**config.mk**
```make
export PLATFORM = ihp-sg13g2
export DESIGN_NAME = wb_seq_flat
export DESIGN_NICKNAME = d
export VERILOG_FILES = /design/src/rtl/wb_seq_if.sv /design/src/rtl/wb_seq.sv /design/src/flat_wrapper.sv
export SDC_FILE = /design/constraint.sdc
export NUM_CORES = 1
export LEC_CHECK = 0
export BUFFER_PORTS_ARGS = -buffer_cell sg13g2_buf_4
export CAP_MARGIN = 5
export CORE_ASPECT_RATIO = 1.2
export CORE_MARGIN = 22
export CORE_UTILIZATION = 40
export DETAILED_ROUTE_END_ITERATION = 12
export GPL_TIMING_DRIVEN = 0
export PLACE_DENSITY = 0.66
export SYNTH_ARGS = -nofsm -noshare
export SYNTH_HDL_FRONTEND = slang
export SYNTH_SLANG_ARGS = --single-unit
```
**constraint.sdc**
```tcl
create_clock -name clk -period 2.5 [get_ports clk]
set_clock_uncertainty 0.15 [all_clocks]
set_input_delay 0.125 -clock clk [delete_from_list [all_inputs] [get_ports clk]]
set_output_delay 0.125 -clock clk [all_outputs]
set_load 0.05 [all_outputs]
```
**src/rtl/wb_seq_if.sv**
```systemverilog
// wb_seq_if: decode/execute, MDU and register-file signals of the writeback sequencer.
// slave is the sequencer's view; master is the surrounding pipeline's view.
interface wb_seq_if;
  logic        op_valid;
  logic        op_ready;
  logic [2:0]  op_class;
  logic [4:0]  op_rd;
  logic        op_mdu;
  logic        dm_ready;
  logic        mdu_done;
  logic        mdu_start;
  logic        hilo_busy;
  logic        rf_we;
  logic [4:0]  rf_waddr;
  logic [2:0]  rd_sel;
  logic        mem_err;
  logic [31:0] perf_stall_cnt;
  modport slave (
    input  op_valid, op_class, op_rd, op_mdu, dm_ready, mdu_done,
    output op_ready, mdu_start, hilo_busy, rf_we, rf_waddr, rd_sel, mem_err, perf_stall_cnt
  );
  modport master (
    output op_valid, op_class, op_rd, op_mdu, dm_ready, mdu_done,
    input  op_ready, mdu_start, hilo_busy, rf_we, rf_waddr, rd_sel, mem_err, perf_stall_cnt
  );
endinterface

```
**src/rtl/wb_seq.sv**
```systemverilog
// wb_seq: writeback sequencer driving the register-file write port, load wait, MDU start and HI/LO hazard.
// Define WB_SEQ_PERF_EN to build the saturating non-IDLE stall counter.
module wb_seq #(
  parameter int MEM_TIMEOUT = 16,
  parameter int CNT_W       = 5
) (
  input logic       clk,
  input logic       rst_n,
  wb_seq_if.slave   bus
);
  typedef enum logic [1:0] {IDLE, MEM_WAIT, HILO_WAIT, MDU_WAIT} state_t;
  localparam logic [CNT_W-1:0] LAST = CNT_W'(MEM_TIMEOUT - 1);
  state_t           state_q, state_d;
  logic [CNT_W-1:0] cnt_q, cnt_d;
  logic [4:0]       rd_q, rd_d, waddr_q, waddr_d;
  logic [2:0]       cls_q, cls_d, sel_q, sel_d;
  logic             rf_we_q, rf_we_d, start_q, start_d, busy_q, busy_d, err_q, err_d;
  logic [2:0]       cls;
  logic             accept, blocked, hilo_cls, wr_now, wr_late;
  assign cls      = bus.op_class == 3'b111 ? 3'b000 : bus.op_class;
  assign accept   = bus.op_valid && state_q == IDLE;
  // HI/LO is unusable until the in-flight MDU op signals done
  assign blocked  = busy_q && !bus.mdu_done;
  assign hilo_cls = cls == 3'b011 || cls == 3'b100;
  always_ff @(posedge clk or negedge rst_n) begin
    if (!rst_n) begin
      state_q <= IDLE;
      cnt_q   <= '0;
      rd_q    <= '0;
      cls_q   <= '0;
      waddr_q <= '0;
      sel_q   <= '0;
      rf_we_q <= 1'b0;
      start_q <= 1'b0;
      busy_q  <= 1'b0;
      err_q   <= 1'b0;
    end else begin
      state_q <= state_d;
      cnt_q   <= cnt_d;
      rd_q    <= rd_d;
      cls_q   <= cls_d;
      waddr_q <= waddr_d;
      sel_q   <= sel_d;
      rf_we_q <= rf_we_d;
      start_q <= start_d;
      busy_q  <= busy_d;
      err_q   <= err_d;
    end
  end
  always_comb begin
    state_d = state_q;
    case (state_q)
      IDLE:      if (accept) state_d = bus.op_mdu ? (blocked ? MDU_WAIT : IDLE) :
                                       cls == 3'b001 ? MEM_WAIT :
                                       (hilo_cls && blocked) ? HILO_WAIT : IDLE;
      MEM_WAIT:  if (bus.dm_ready || cnt_q == LAST) state_d = IDLE;
      HILO_WAIT: if (bus.mdu_done) state_d = IDLE;
      MDU_WAIT:  if (bus.mdu_done) state_d = IDLE;
      default:   state_d = IDLE;
    endcase
  end
  always_comb begin
    wr_now  = accept && !bus.op_mdu && cls != 3'b001 && !(hilo_cls && blocked);
    wr_late = (state_q == MEM_WAIT && bus.dm_ready) || (state_q == HILO_WAIT && bus.mdu_done);
    waddr_d = wr_now ? bus.op_rd : wr_late ? rd_q : waddr_q;
    sel_d   = wr_now ? cls : wr_late ? cls_q : sel_q;
    rf_we_d = (wr_now || wr_late) && waddr_d != 5'd0;
    start_d = (accept && bus.op_mdu && !blocked) || (state_q == MDU_WAIT && bus.mdu_done);
    busy_d  = start_d || (busy_q && !bus.mdu_done);
    err_d   = state_q == MEM_WAIT && !bus.dm_ready && cnt_q == LAST;
    cnt_d   = state_q == MEM_WAIT ? cnt_q + 1'b1 : '0;
    rd_d    = accept ? bus.op_rd : rd_q;
    cls_d   = accept ? cls : cls_q;
  end
  assign bus.op_ready  = state_q == IDLE;
  assign bus.rf_we     = rf_we_q;
  assign bus.rf_waddr  = waddr_q;
  assign bus.rd_sel    = sel_q;
  assign bus.mdu_start = start_q;
  assign bus.hilo_busy = busy_q;
  assign bus.mem_err   = err_q;
`ifdef WB_SEQ_PERF_EN
  logic [31:0] perf_q, perf_d;
  assign perf_d = (state_q != IDLE && perf_q != 32'hFFFF_FFFF) ? perf_q + 32'd1 : perf_q;
  always_ff @(posedge clk or negedge rst_n) begin
    if (!rst_n) perf_q <= '0;
    else perf_q <= perf_d;
  end
  assign bus.perf_stall_cnt = perf_q;
`else
  assign bus.perf_stall_cnt = '0;
`endif
endmodule

```
**src/flat_wrapper.sv**
```systemverilog
// flat-port wrapper written by rule: the top's interface ports become plain ports
module wb_seq_flat 
#(
  parameter int MEM_TIMEOUT = 16,
  parameter int CNT_W       = 5
)
  (clk, rst_n, bus_op_valid, bus_op_class, bus_op_rd, bus_op_mdu, bus_dm_ready, bus_mdu_done, bus_op_ready, bus_mdu_start, bus_hilo_busy, bus_rf_we, bus_rf_waddr, bus_rd_sel, bus_mem_err, bus_perf_stall_cnt);
  wb_seq_if bus_i ();
  input logic clk;
  input logic rst_n;
  input wire logic [$bits(bus_i.op_valid)-1:0] bus_op_valid;
  input wire logic [$bits(bus_i.op_class)-1:0] bus_op_class;
  input wire logic [$bits(bus_i.op_rd)-1:0] bus_op_rd;
  input wire logic [$bits(bus_i.op_mdu)-1:0] bus_op_mdu;
  input wire logic [$bits(bus_i.dm_ready)-1:0] bus_dm_ready;
  input wire logic [$bits(bus_i.mdu_done)-1:0] bus_mdu_done;
  output wire logic [$bits(bus_i.op_ready)-1:0] bus_op_ready;
  output wire logic [$bits(bus_i.mdu_start)-1:0] bus_mdu_start;
  output wire logic [$bits(bus_i.hilo_busy)-1:0] bus_hilo_busy;
  output wire logic [$bits(bus_i.rf_we)-1:0] bus_rf_we;
  output wire logic [$bits(bus_i.rf_waddr)-1:0] bus_rf_waddr;
  output wire logic [$bits(bus_i.rd_sel)-1:0] bus_rd_sel;
  output wire logic [$bits(bus_i.mem_err)-1:0] bus_mem_err;
  output wire logic [$bits(bus_i.perf_stall_cnt)-1:0] bus_perf_stall_cnt;
  assign bus_i.op_valid = bus_op_valid;
  assign bus_i.op_class = bus_op_class;
  assign bus_i.op_rd = bus_op_rd;
  assign bus_i.op_mdu = bus_op_mdu;
  assign bus_i.dm_ready = bus_dm_ready;
  assign bus_i.mdu_done = bus_mdu_done;
  assign bus_op_ready = bus_i.op_ready;
  assign bus_mdu_start = bus_i.mdu_start;
  assign bus_hilo_busy = bus_i.hilo_busy;
  assign bus_rf_we = bus_i.rf_we;
  assign bus_rf_waddr = bus_i.rf_waddr;
  assign bus_rd_sel = bus_i.rd_sel;
  assign bus_mem_err = bus_i.mem_err;
  assign bus_perf_stall_cnt = bus_i.perf_stall_cnt;
  wb_seq #(.MEM_TIMEOUT(MEM_TIMEOUT), .CNT_W(CNT_W)) u_core (.clk(clk), .rst_n(rst_n), .bus(bus_i));
endmodule
```
==> results list, run 1 <==
- Number of ports placed on the die boundary: 59
* Compound-gate portion of the synthesized area: 12.9%
* Number of maximum-capacitance constraint violations: 0
- Fraction of layout cells with a size suffix above 1: 14.0%
- CTS Root Cell: sg13g2_buf_4
- The worst register-to-register path ends at u_core.bus.rf_we.
- Worst slew slack as a fraction of its limit: 88.8%
- Simple-gate portion of the synthesized area: 17.0%
* Final hold violation count: 0
- Total die area: 16200 um2
- Top library cells by usage in the layout, fill and taps aside: sg13g2_buf_1, sg13g2_buf_4, sg13g2_tielo, sg13g2_dfrbpq_1, sg13g2_o21ai_1
- Final HPWL DP: 4580 um
* Portion of the post-synthesis area used by sequential elements: 47.9%
- From synthesis to final layout, the design area changed by 32.1%.
* Final setup vio count: 0
- # diodes: 0
* Placeable core region: 6550 um2
- The worst path uses 62.8% of the clock period.
* Largest net degree at the start of global routing: 9
- The number of pins exceeding their max-slew limit in the final report came to 0.
- Port buffering added 26 buffers.
- Fmax: 637 MHz
- Unique masters post-synth: 25
- Capturing element type of the critical path: register
- Static leakage power: 203 nW
* GRT overflow: 0
* Worst-skew pair later-pin latency: 200 ps
- After clock tree synthesis, the clock-pin slew on the worst setup and hold paths is 50 ps.
- Per-instance average area after synthesis: 15.5 um2
- Remaining antenna violation count: 0
* Placed cell areas: 3420 um2
* Largest cells by area after synthesis: sg13g2_dfrbpq_1, sg13g2_buf_1, sg13g2_mux2_1, sg13g2_o21ai_1, sg13g2_nand2b_1
- Summing every instance area after synthesis gives 2760 um2.
* Number of max-fanout violations in the final report: 0
* Hold WC Path Type: input port to register
* Drt wl/cell: 22.4 um
* Clock period minus worst slack: 1570 ps
- After detailed routing, the number of vias per cell comes to 5.05.
- Number of core rows: 23
* Outcome: finished clean
* Flop2flop setup slack: 930 ps
* Starting density of the core: 42.1%
- Summing the areas of all xor and xnor instances in the mapped netlist gives 1.58% of the synthesized area.
* Number of standard cells in the final layout excluding fillers: 258
- At the end of routability-driven placement, the weighted congestion stood at 0.523.
- The worst setup path is launched from an input port.
- The first routing iteration left 67 violations.
- CTS saw 27 sinks.
* VDD IR max: 6370 uV
- The first global-routing pass estimated 8700 um of wire.
- Data required time of the critical path: 2420 ps
- Crit Reg-Reg Startpoint: u_core.state_q[1]
- Maximum root-to-sink buffer count: 2
- Cell count after synthesis: 178
* Nets@finish: 273
- Setup total negative slack on the finished layout was measured at 0 ps.
- Global routing usage summed across all routing layers: 5.08%
* Inserted tap cell count: 0
- Final setup margin: 930 ps
* 1st-pass router iterations: 4
- The startpoint identified for the worst hold timing path is bus_op_class[1].
- TritonCTS built the clock tree.
- Main combinational cell family by area after synthesis: simple AND/OR/NAND/NOR gates
- Most common cell after layout, fill and taps aside: sg13g2_buf_1
- The H-tree generated during clock tree synthesis spans 2 levels.
* Setup slack after placement: 959 ps
- Antenna violations before repair: 0
- Depth of the worst hold-timing path: 4
- Proportion of netlist area held by the largest area contributor: 47.9%
* Die boundary width: 120 um
* DIE HEIGHT: 135 um
- Worst Setup Path Type: input port to register
- Number of flip-flops and latches in the synthesized netlist: 27
- Power Density: 475 nW/um2
- The via count of the first global-routing pass came to 1305.
* Final routed DRC violation total: 0
- Summing over every cut layer, the via total after detailed routing is 1303.
- Setup repair after global routing missed its margin: false
* Yosys top cell by area: sg13g2_dfrbpq_1
* Worst-case hold path end point: u_core.cls_q[2]
- Critical Path AT: 1490 ps
- Measured in cells, the most critical reg-to-reg path has a length of 9.
* Total design power: 1.73 mW
* Worst-path fanout max: 8
- Summing all non-filler instances in the final layout gives an area of 3650 um2.
- Aggregate routed wire length: 5790 um
- For this run, the number of Yosys warnings is 1.
- Num CTS Buffers: 5
- Worst slack on hold paths: 58.1 ps
- Placed Instances: 243
- Share of synthesized area spent on multiplexers: 7.89%
- Slew of the pin with the lowest slew margin: 281 ps
- Post-cts resize count: 0
- Share of the core filled with cells: 55.6%
-- worst max-delay path by stage --
stage / startpoint / endpoint / slack (ps) / cells after the start
detailed placement: u_core.state_q[1] / u_core.bus.rf_we / 960 / 9
global placement: bus_op_class[1] / u_core.bus.rf_we / 1110 / 9
CTS: bus_mdu_done / u_core.bus.rf_we / 940 / 9
global route: u_core.state_q[1] / u_core.bus.rf_we / 820 / 9
finish: bus_dm_ready / u_core.bus.rf_we / 930 / 9
floorplan: u_core.state_q[1] / u_core.bus.rf_we / 1110 / 9
-- layer usage --
layer	track usage [%]	up-vias	wire length, um	part of all wire [%]
Metal1	-	719	-	-
Metal2	13.6	567	3220	56
Metal3	7.52	15	2460	42
Metal4	0	2	107	1.8
Metal5	0	-	2	0.035
-- sequential cells by signal, indices dropped and copies added (netlist names) --
register,cells
u_core.cnt_q,5
u_core.bus.hilo_busy,1
u_core.state_q,2
u_core.bus.mem_err,1
u_core.cls_q,3
u_core.bus.rf_we,1
u_core.bus.mdu_start,1
u_core.rd_q,5
u_core.bus.rf_waddr,5
u_core.bus.rd_sel,3
-- area by class of cell --
class	instances	area, um2
Buffer	39	305
Clock buffer	5	72.6
Clock inverter	1	5.44
Fill cell	369	2910
Inverter	7	38.1
Multi-Input combinational cell	104	1090
Sequential cell	27	1320
Tie cell	32	232
Timing Repair Buffer	43	582
-- timing repair --
action / 4_1_cts / 5_1_grt
hold buffers: 9 / 0
hold endpoints to repair: 14 / 0
setup endpoints to repair: 0 / 0
setup buffers: 0 / 0
-- synth_stat cells (all sizes together) --
library cell   n
o21ai         17
a221oi         5
nor3           8
mux2          12
nand2         12
buf           39
nor2b          3
nand3          2
dfrbpq        27
xor2           2
a21oi          9
or2            3
a21o           2
xnor2          1
tielo          1
nand4          1
nor2           8
inv            7
or3            1
a22oi          2
nand2b        15
and2           1
-- power breakdown --
group          internal, mW  switching [mW]  total, mW
Clock                0.0753          0.0924      0.168
Sequential            0.795          0.0681      0.863
Combinational         0.297           0.404      0.701
Total                  1.17           0.564       1.73
-- cells by family (layout without fill, tap and decap cells) --
family / after synthesis / in the layout
and+or+nand+nor: 54 / 54
buffers and inverters: 46 / 95
AOI/OAI and AO/OA: 35 / 35
DFF: 27 / 27
muxes: 12 / 12
xor gates and xnor gates: 3 / 3
other: 1 / 32
-- critical path, cell delays in order --
cell                  delay [ps]
sg13g2_dlygate4sd3_1         350
sg13g2_buf_4                 110
sg13g2_nor2b_1               270
sg13g2_nand2b_1              110
sg13g2_o21ai_1                60
sg13g2_a221oi_1              100
sg13g2_mux2_1                160
sg13g2_nor3_2                110
sg13g2_a21oi_1               100
(Power assumes the default switching activity.)
==> inputs of run 2 (changes only) <==
clock period = 1.57 ns   (was 2.5 ns; I/O delays follow)
==> run 2 against run 1 <==
Against the previous run:
- sequential cell count is the same
- critical path depth stayed put
- final cell count increased by 0.78%
- first-iteration DRC count up 9.0%
- largest power group unchanged
- highest routed layer is now Metal4
==> results list, run 2 (same netlist as run 1, synthesis figures left out) <==
- GRT overflow: 0 (unchanged)
- The relative slew slack was 90.5% (+1.7 points).
- Setup repair after global routing left no endpoint under its margin.
* Drt via density: 5.06 (+0.14%)
- The total area of sequential cells was 1320 um2 (unchanged).
* Data required time of the critical path: 1500 ps (-920 ps)
- The number of buffers inserted during clock tree synthesis is 5 (unchanged).
* Global routing usage summed across all routing layers: 5.08% (unchanged)
* Clock H-tree levels: 2 (unchanged)
- The worst hold margin was 11.7 ps (-46.5 ps).
- The maximum clock insertion buffer count is 2 (unchanged).
* DIE HEIGHT: 135 um (unchanged)
- Leaving out fill and tap cells, the most frequent cells in the layout are sg13g2_buf_1, sg13g2_buf_4, sg13g2_tielo, sg13g2_dfrbpq_1, sg13g2_o21ai_1.
- # diodes: 0 (unchanged)
* Violation count after the first detailed-route iteration: 73 (+9.0%)
* Static leakage power: 201 nW (-1.2%)
- The post-route DRC violation count is 0 (unchanged).
- The number of fill cells in the layout was 371 (+0.54%).
* First-pass GRT wire length: 8700 um (unchanged)
- The number of antenna violations at the first check in global routing is 0 (unchanged).
- Number of core rows: 23 (unchanged)
- Inserted tap cell count: 0 (unchanged)
- Power Density: 754 nW/um2 (+59%)
- Clock period minus worst slack: 1470 ps
- 1st-pass router iterations: 4 (unchanged)
- Worst-skew pair later-pin latency: 200 ps (about the same)
* Type of origin of the critical path: input port
- Number of global-route vias before repair: 1305 (unchanged)
- Fmax: 679 MHz
* Post-CTS clock slew at the launch and capture registers of the worst setup and hold paths: 50 ps (about the same)
* Placer Congestion: 0.523 (unchanged)
- The combined area of the multi-input logic cells came to 1100 um2 (+1.3%).
* Total die area: 16200 um2 (unchanged)
* Die boundary width: 120 um (unchanged)
- In this run the worst hold path is classified as input port to register.
- The maximum ir drop on the vdd rail is 10200 uV (+60%).
- The count of max-cap constraint violations was 0 (unchanged).
- CTS Root Cell: sg13g2_buf_4
- The count of endpoints failing hold in the final timing report was 0 (unchanged).
- Capturing element type of the critical path: register
- Detailed-route via count: 1315 (+0.92%)
- The Metal2 routed wirelength after detailed routing is 3260 um (+1.4%).
* Nets@finish: 275 (+0.73%)
- The share of cells above drive strength 1 came to 15.4% (+1.4 points).
- The length of routed Metal3 wiring was 2470 um (+0.41%).
* Final cycle utilization of the critical path: 93.8%
- Aggregate routed wire length: 5840 um (+0.86%)
- The number of nets with antenna violations after routing is 0 (unchanged).
* Largest net degree at the start of global routing: 9 (unchanged)
- TritonCTS built the clock tree.
- Number of ports placed on the die boundary: 59 (unchanged)
- The total clock sinks is 27 (unchanged).
- The total Metal4 wirelength after detailed routing was 106 um (-0.93%).
- Total negative slack: 0 ps (unchanged)
* Synthesis-to-finish area growth: 33.4%
- The endpoint arrival time on the critical path came to 1400 ps (-90 ps).
- The count of input and output buffers was 26 (unchanged).
- The half-perimeter wire length of the detailed placement result is 4580 um (unchanged).
* Slew of the pin with the lowest slew margin: 239 ps (-41.7 ps)
- Most common cell after layout, fill and taps aside: sg13g2_buf_1
- The area of the placeable core is 6550 um2 (unchanged).
- Worst Setup Path Type: input port to register
- Final setup vio count: 0 (unchanged)
- The average wire length per cell after detail routing was 22.5 um (about the same).
- Number of max-fanout violations in the final report: 0 (unchanged)
- Final Max Slew Viols: 0 (unchanged)
* Starting density of the core: 42.1% (unchanged)
- Worst-path fanout max: 7 (-1)
* Outcome: finished clean
[run 2: cell count changes in the layout (fill, tap and decap cells not counted), sizes merged]
cell	delta
buf	+2
[run 2: critical path, cell delays in order]
cell,delay [ps]
sg13g2_dlygate4sd3_1,360
sg13g2_buf_4,90
sg13g2_nand2b_1,150
sg13g2_a21oi_2,100
sg13g2_or2_1,100
sg13g2_buf_4,120
sg13g2_mux2_1,190
sg13g2_nor3_2,130
sg13g2_a21oi_2,80
[run 2: through the flow]
stage | util [%] | worst slack, ps | instances | total power, mW | area [um2]
after floorplan | - | 178 | 209 | 2.15 | 2980
after global placement | 51.3 | 197 | 235 | 2.46 | 3360
after detailed placement | 52.2 | 29.4 | 243 | 2.49 | 3420
after CTS | 55.6 | 9.47 | 258 | 2.77 | 3650
after global routing | 56.2 | 12.8 | 260 | 2.92 | 3680
final | 56.2 | 97.2 | 260 | 2.78 | 3680
[run 2: final cells by class]
cell class,count,share of cell area [%]
Buffer,39,8.28
Clock buffer,5,1.97
Clock inverter,1,0.148
Inverter,7,1.03
Multi-Input combinational cell,104,29.9
Sequential cell,27,35.9
Tie cell,32,6.31
Timing Repair Buffer,45,16.4
[run 2: repair_timing]
action                                  in CTS  in global routing
endpoints found under the setup margin       0                  2
setup buffers                                0                  2
hold buffers                                 9                  0
gates resized for setup                      0                  5
hold endpoints to repair                    14                  0
[run 2: worst paths after layout]
check / start / to / slack, ps / cells past startpoint
setup / recovery: bus_mdu_done / u_core.bus.rf_we / 100 / 9
hold / removal: bus_op_class[1] / u_core.cls_q[2] / 10 / 4
setup reg to reg: u_core.state_q[1] / u_core.bus.rf_we / 130 / 10
hold reg to reg: u_core.cls_q[2] / u_core.cls_q[2] / 140 / 2
max in group asynchronous: rst_n / u_core.cnt_q[0] / 580 / 4
min in group asynchronous: rst_n / u_core.rd_q[2] / 130 / 2
[run 2: per-layer routing]
layer   up-vias  part of all wire [%]  global-route usage [%]
Metal5        -                     0                       0
Metal4        0                   1.8                       0
Metal3       27                    42                    7.52
Metal2      565                    56                    13.6
Metal1      723                     -                       -
[run 2: power breakdown]
part	switching, mW	internal [mW]	total [mW]
Sequential	0.110	1.27	1.38
Combinational	0.650	0.483	1.13
Clock	0.147	0.120	0.267
==> inputs of run 3 (changes only) <==
HOLD_SLACK_MARGIN = 0.06   (was not set)
==> run 3 against run 2 <==
Against the previous run:
- worst hold slack better by 110 ps
- core utilization is 0.75 points higher
- total power is 0.17% higher
- critical endpoint unchanged
- sequential cell count stayed put
- critical path type unchanged
- critical path depth stayed put
- highest routed layer unchanged
- sequential share of layout area is 0.47 points lower
- wire length is 1.4% higher
- final cell count is 1.2% higher
- via count is 0.46% higher
==> results list, run 3 (same netlist as run 1, synthesis figures left out) <==
- The data required time at the worst endpoint came to 1500 ps (about the same).
* Slew of the pin with the lowest slew margin: 235 ps (-3.72 ps)
* Final HPWL DP: 4580 um (unchanged)
- Static leakage power: 199 nW (-1.2%)
- The number of vias per cell was 5.02 (-0.69%).
- The number of antenna violations at the first check in global routing is 0 (unchanged).
- # diodes: 0 (unchanged)
- The final net count was 278 (+1.1%).
- Leaving out fill and tap cells, the most frequent cells in the layout are sg13g2_buf_1, sg13g2_buf_4, sg13g2_tielo, sg13g2_dfrbpq_1, sg13g2_o21ai_1.
- Setup slack after placement: 29.4 ps (unchanged)
- The final weighted congestion in routability-driven placement came to 0.523 (unchanged).
- Type of origin of the critical path: input port
* DIE HEIGHT: 135 um (unchanged)
* Starting density of the core: 42.1% (unchanged)
- Critical Path AT: 1400 ps (about the same)
* Total negative slack: 0 ps (unchanged)
- The count of TritonRoute iterations in the first routing pass was 4 (unchanged).
- Placeable core region: 6550 um2 (unchanged)
- CTS Root Cell: sg13g2_buf_4
- Setup repair after global routing missed its margin: false
* VDD IR max: 10200 uV (+0.21%)
* Outcome: finished clean
- The shortest clock period the worst path allows after layout is 1470 ps (+1.11 ps).
* Post-CTS clock slew at the launch and capture registers of the worst setup and hold paths: 50 ps (about the same)
- CP max stage delay: 360 ps (about the same)
* Number of maximum-capacitance constraint violations: 0 (unchanged)
* Worst-skew pair later-pin latency: 200 ps (about the same)
* Register area: 1320 um2 (unchanged)
- Area used by multi-input combinational logic: 1100 um2 (unchanged)
* Sink Count: 27 (unchanged)
- Inserted tap cell count: 0 (unchanged)
* Worst slew slack as a fraction of its limit: 90.6% (+0.15 points)
- Critical Path, Cell by Cell: dlygate4sd3_1 -> buf_4 -> nand2b_1 -> a21oi_2 -> or2_1 -> buf_4 -> mux2_1 -> nor3_2 -> a21oi_2
* Die boundary width: 120 um (unchanged)
* Final setup vio count: 0 (unchanged)
- The share of cells above drive strength 1 is 15.2% (-0.18 points).
- The total track usage came to 5.17% (+0.090 points).
- Num CTS Buffers: 5 (unchanged)
- The power density of the placed cells was 745 nW/um2 (-1.1%).
- The vias after detailed routing was 1321 (+0.46%).
- The DRC violation total after the first TritonRoute iteration came to 60 (-18%).
* Number of global-route vias before repair: 1318 (+1.0%)
* Capturing element type of the critical path: register
* Hold WC Path Type: input port to register
- The die outline area was 16200 um2 (unchanged).
- The area growth from synthesis to layout is 35.2%.
- The average wire length per cell after detail routing came to 22.5 um (+0.28%).
- The timing-limited maximum frequency is 678 MHz (about the same).
* Final Max Slew Viols: 0 (unchanged)
- Clock H-tree levels: 2 (unchanged)
- Largest net degree at the start of global routing: 9 (unchanged)
- The final cycle utilization of the critical path came to 93.9% (about the same).
* Clock tree from TritonCTS: done
- The worst-path maximum fanout is 7 (unchanged).
- The worst path buffer plus inverter count was 3 (unchanged).
- Leaving out fill and tap cells, the most frequent cell in the layout is sg13g2_buf_1.
* Share of the core filled with cells: 56.9% (+0.75 points)
- Remaining antenna violation count: 0 (unchanged)
* Worst Setup Path Type: input port to register
* Final routed DRC violation total: 0 (unchanged)
* First-pass GRT wire length: 8860 um (+1.7%)
- The number of placed I/O pins was 59 (unchanged).
- The max-fanout violation count was 0 (unchanged).
- The maximum clock insertion buffer count is 2 (unchanged).
- The total grt overflow was 0 (unchanged).
- The number of fill cells in the layout was 370 (-0.27%).
- Count of input and output buffers: 26 (unchanged)
* Slowest cell on the critical path: sg13g2_dlygate4sd3_1
* Gate family responsible for the most delay along the worst path: buffers and inverters
- Number of core rows: 23 (unchanged)
- The setup slack of the critical path after layout came to 96.0 ps (-1.11 ps).
- Aggregate routed wire length: 5920 um (+1.4%)
- The count of endpoints failing hold in the final timing report is 0 (unchanged).
[run 3: cell count changes in the layout (fill, tap and decap cells not counted)]
cell and change:
sg13g2_dlygate4sd3_1 +3
[run 3: metrics by stage]
step                      area [um2]  power (mW)  instances  hold WS (ps)
after floorplan                 2980        2.15        209         -12.8
after global placement          3360        2.46        235           107
after detailed placement        3420        2.49        243           101
after CTS                       3690        2.78        261           115
after global routing            3730        2.93        263           128
final                           3730        2.78        263           119
[run 3: worst paths after layout]
check	startpoint	cells after the start	slack, ps	endpoint
worst min-delay path	bus_op_valid	4	120	u_core.cls_q[0]
worst max register to register	u_core.state_q[1]	10	130	u_core.bus.rf_we
min in group asynchronous	rst_n	2	130	u_core.rd_q[2]
worst min register to register	u_core.cls_q[2]	2	150	u_core.cls_q[2]
max in group asynchronous	rst_n	4	590	u_core.cnt_q[0]
worst max-delay path	bus_mdu_done	9	100	u_core.bus.rf_we
[run 3: report_power, final]
| part | switching, mW | internal, mW |
|---|---|---|
| combinational | 0.650 | 0.488 |
| clock | 0.146 | 0.120 |
| sequential | 0.111 | 1.27 |
| total | 0.907 | 1.87 |
[run 3: layout make-up]
cell class              count  area share (%)
clock inverters             1           0.146
clock buffers               5            1.95
plain buffers              39            8.17
repair buffers             48            17.5
flip-flops and latches     27            35.5
inverters                   7            1.02
tie cells                  32            6.23
multi-input cells         104            29.5
[run 3: layer usage]
layer | GRT usage (%) | routed length, um | share of wire (%)
Metal5 | 0 | 0 | 0
Metal2 | 14.1 | 3350 | 57
Metal4 | 0 | 99 | 1.7
Metal3 | 7.49 | 2470 | 42
[run 3: tightest hold or removal path, cell delays in order]
cell and delay, ps:
sg13g2_buf_4 60, sg13g2_nand2_1 40, sg13g2_buf_1 110, sg13g2_mux2_1 140
[run 3: timing repair]
action | 4_1_cts | 5_1_grt
hold buffers | 12 | 0
endpoints found under the hold margin | 21 | 0
setup endpoints to repair | 0 | 2
gates resized for setup | 0 | 5
setup buffers | 0 | 2
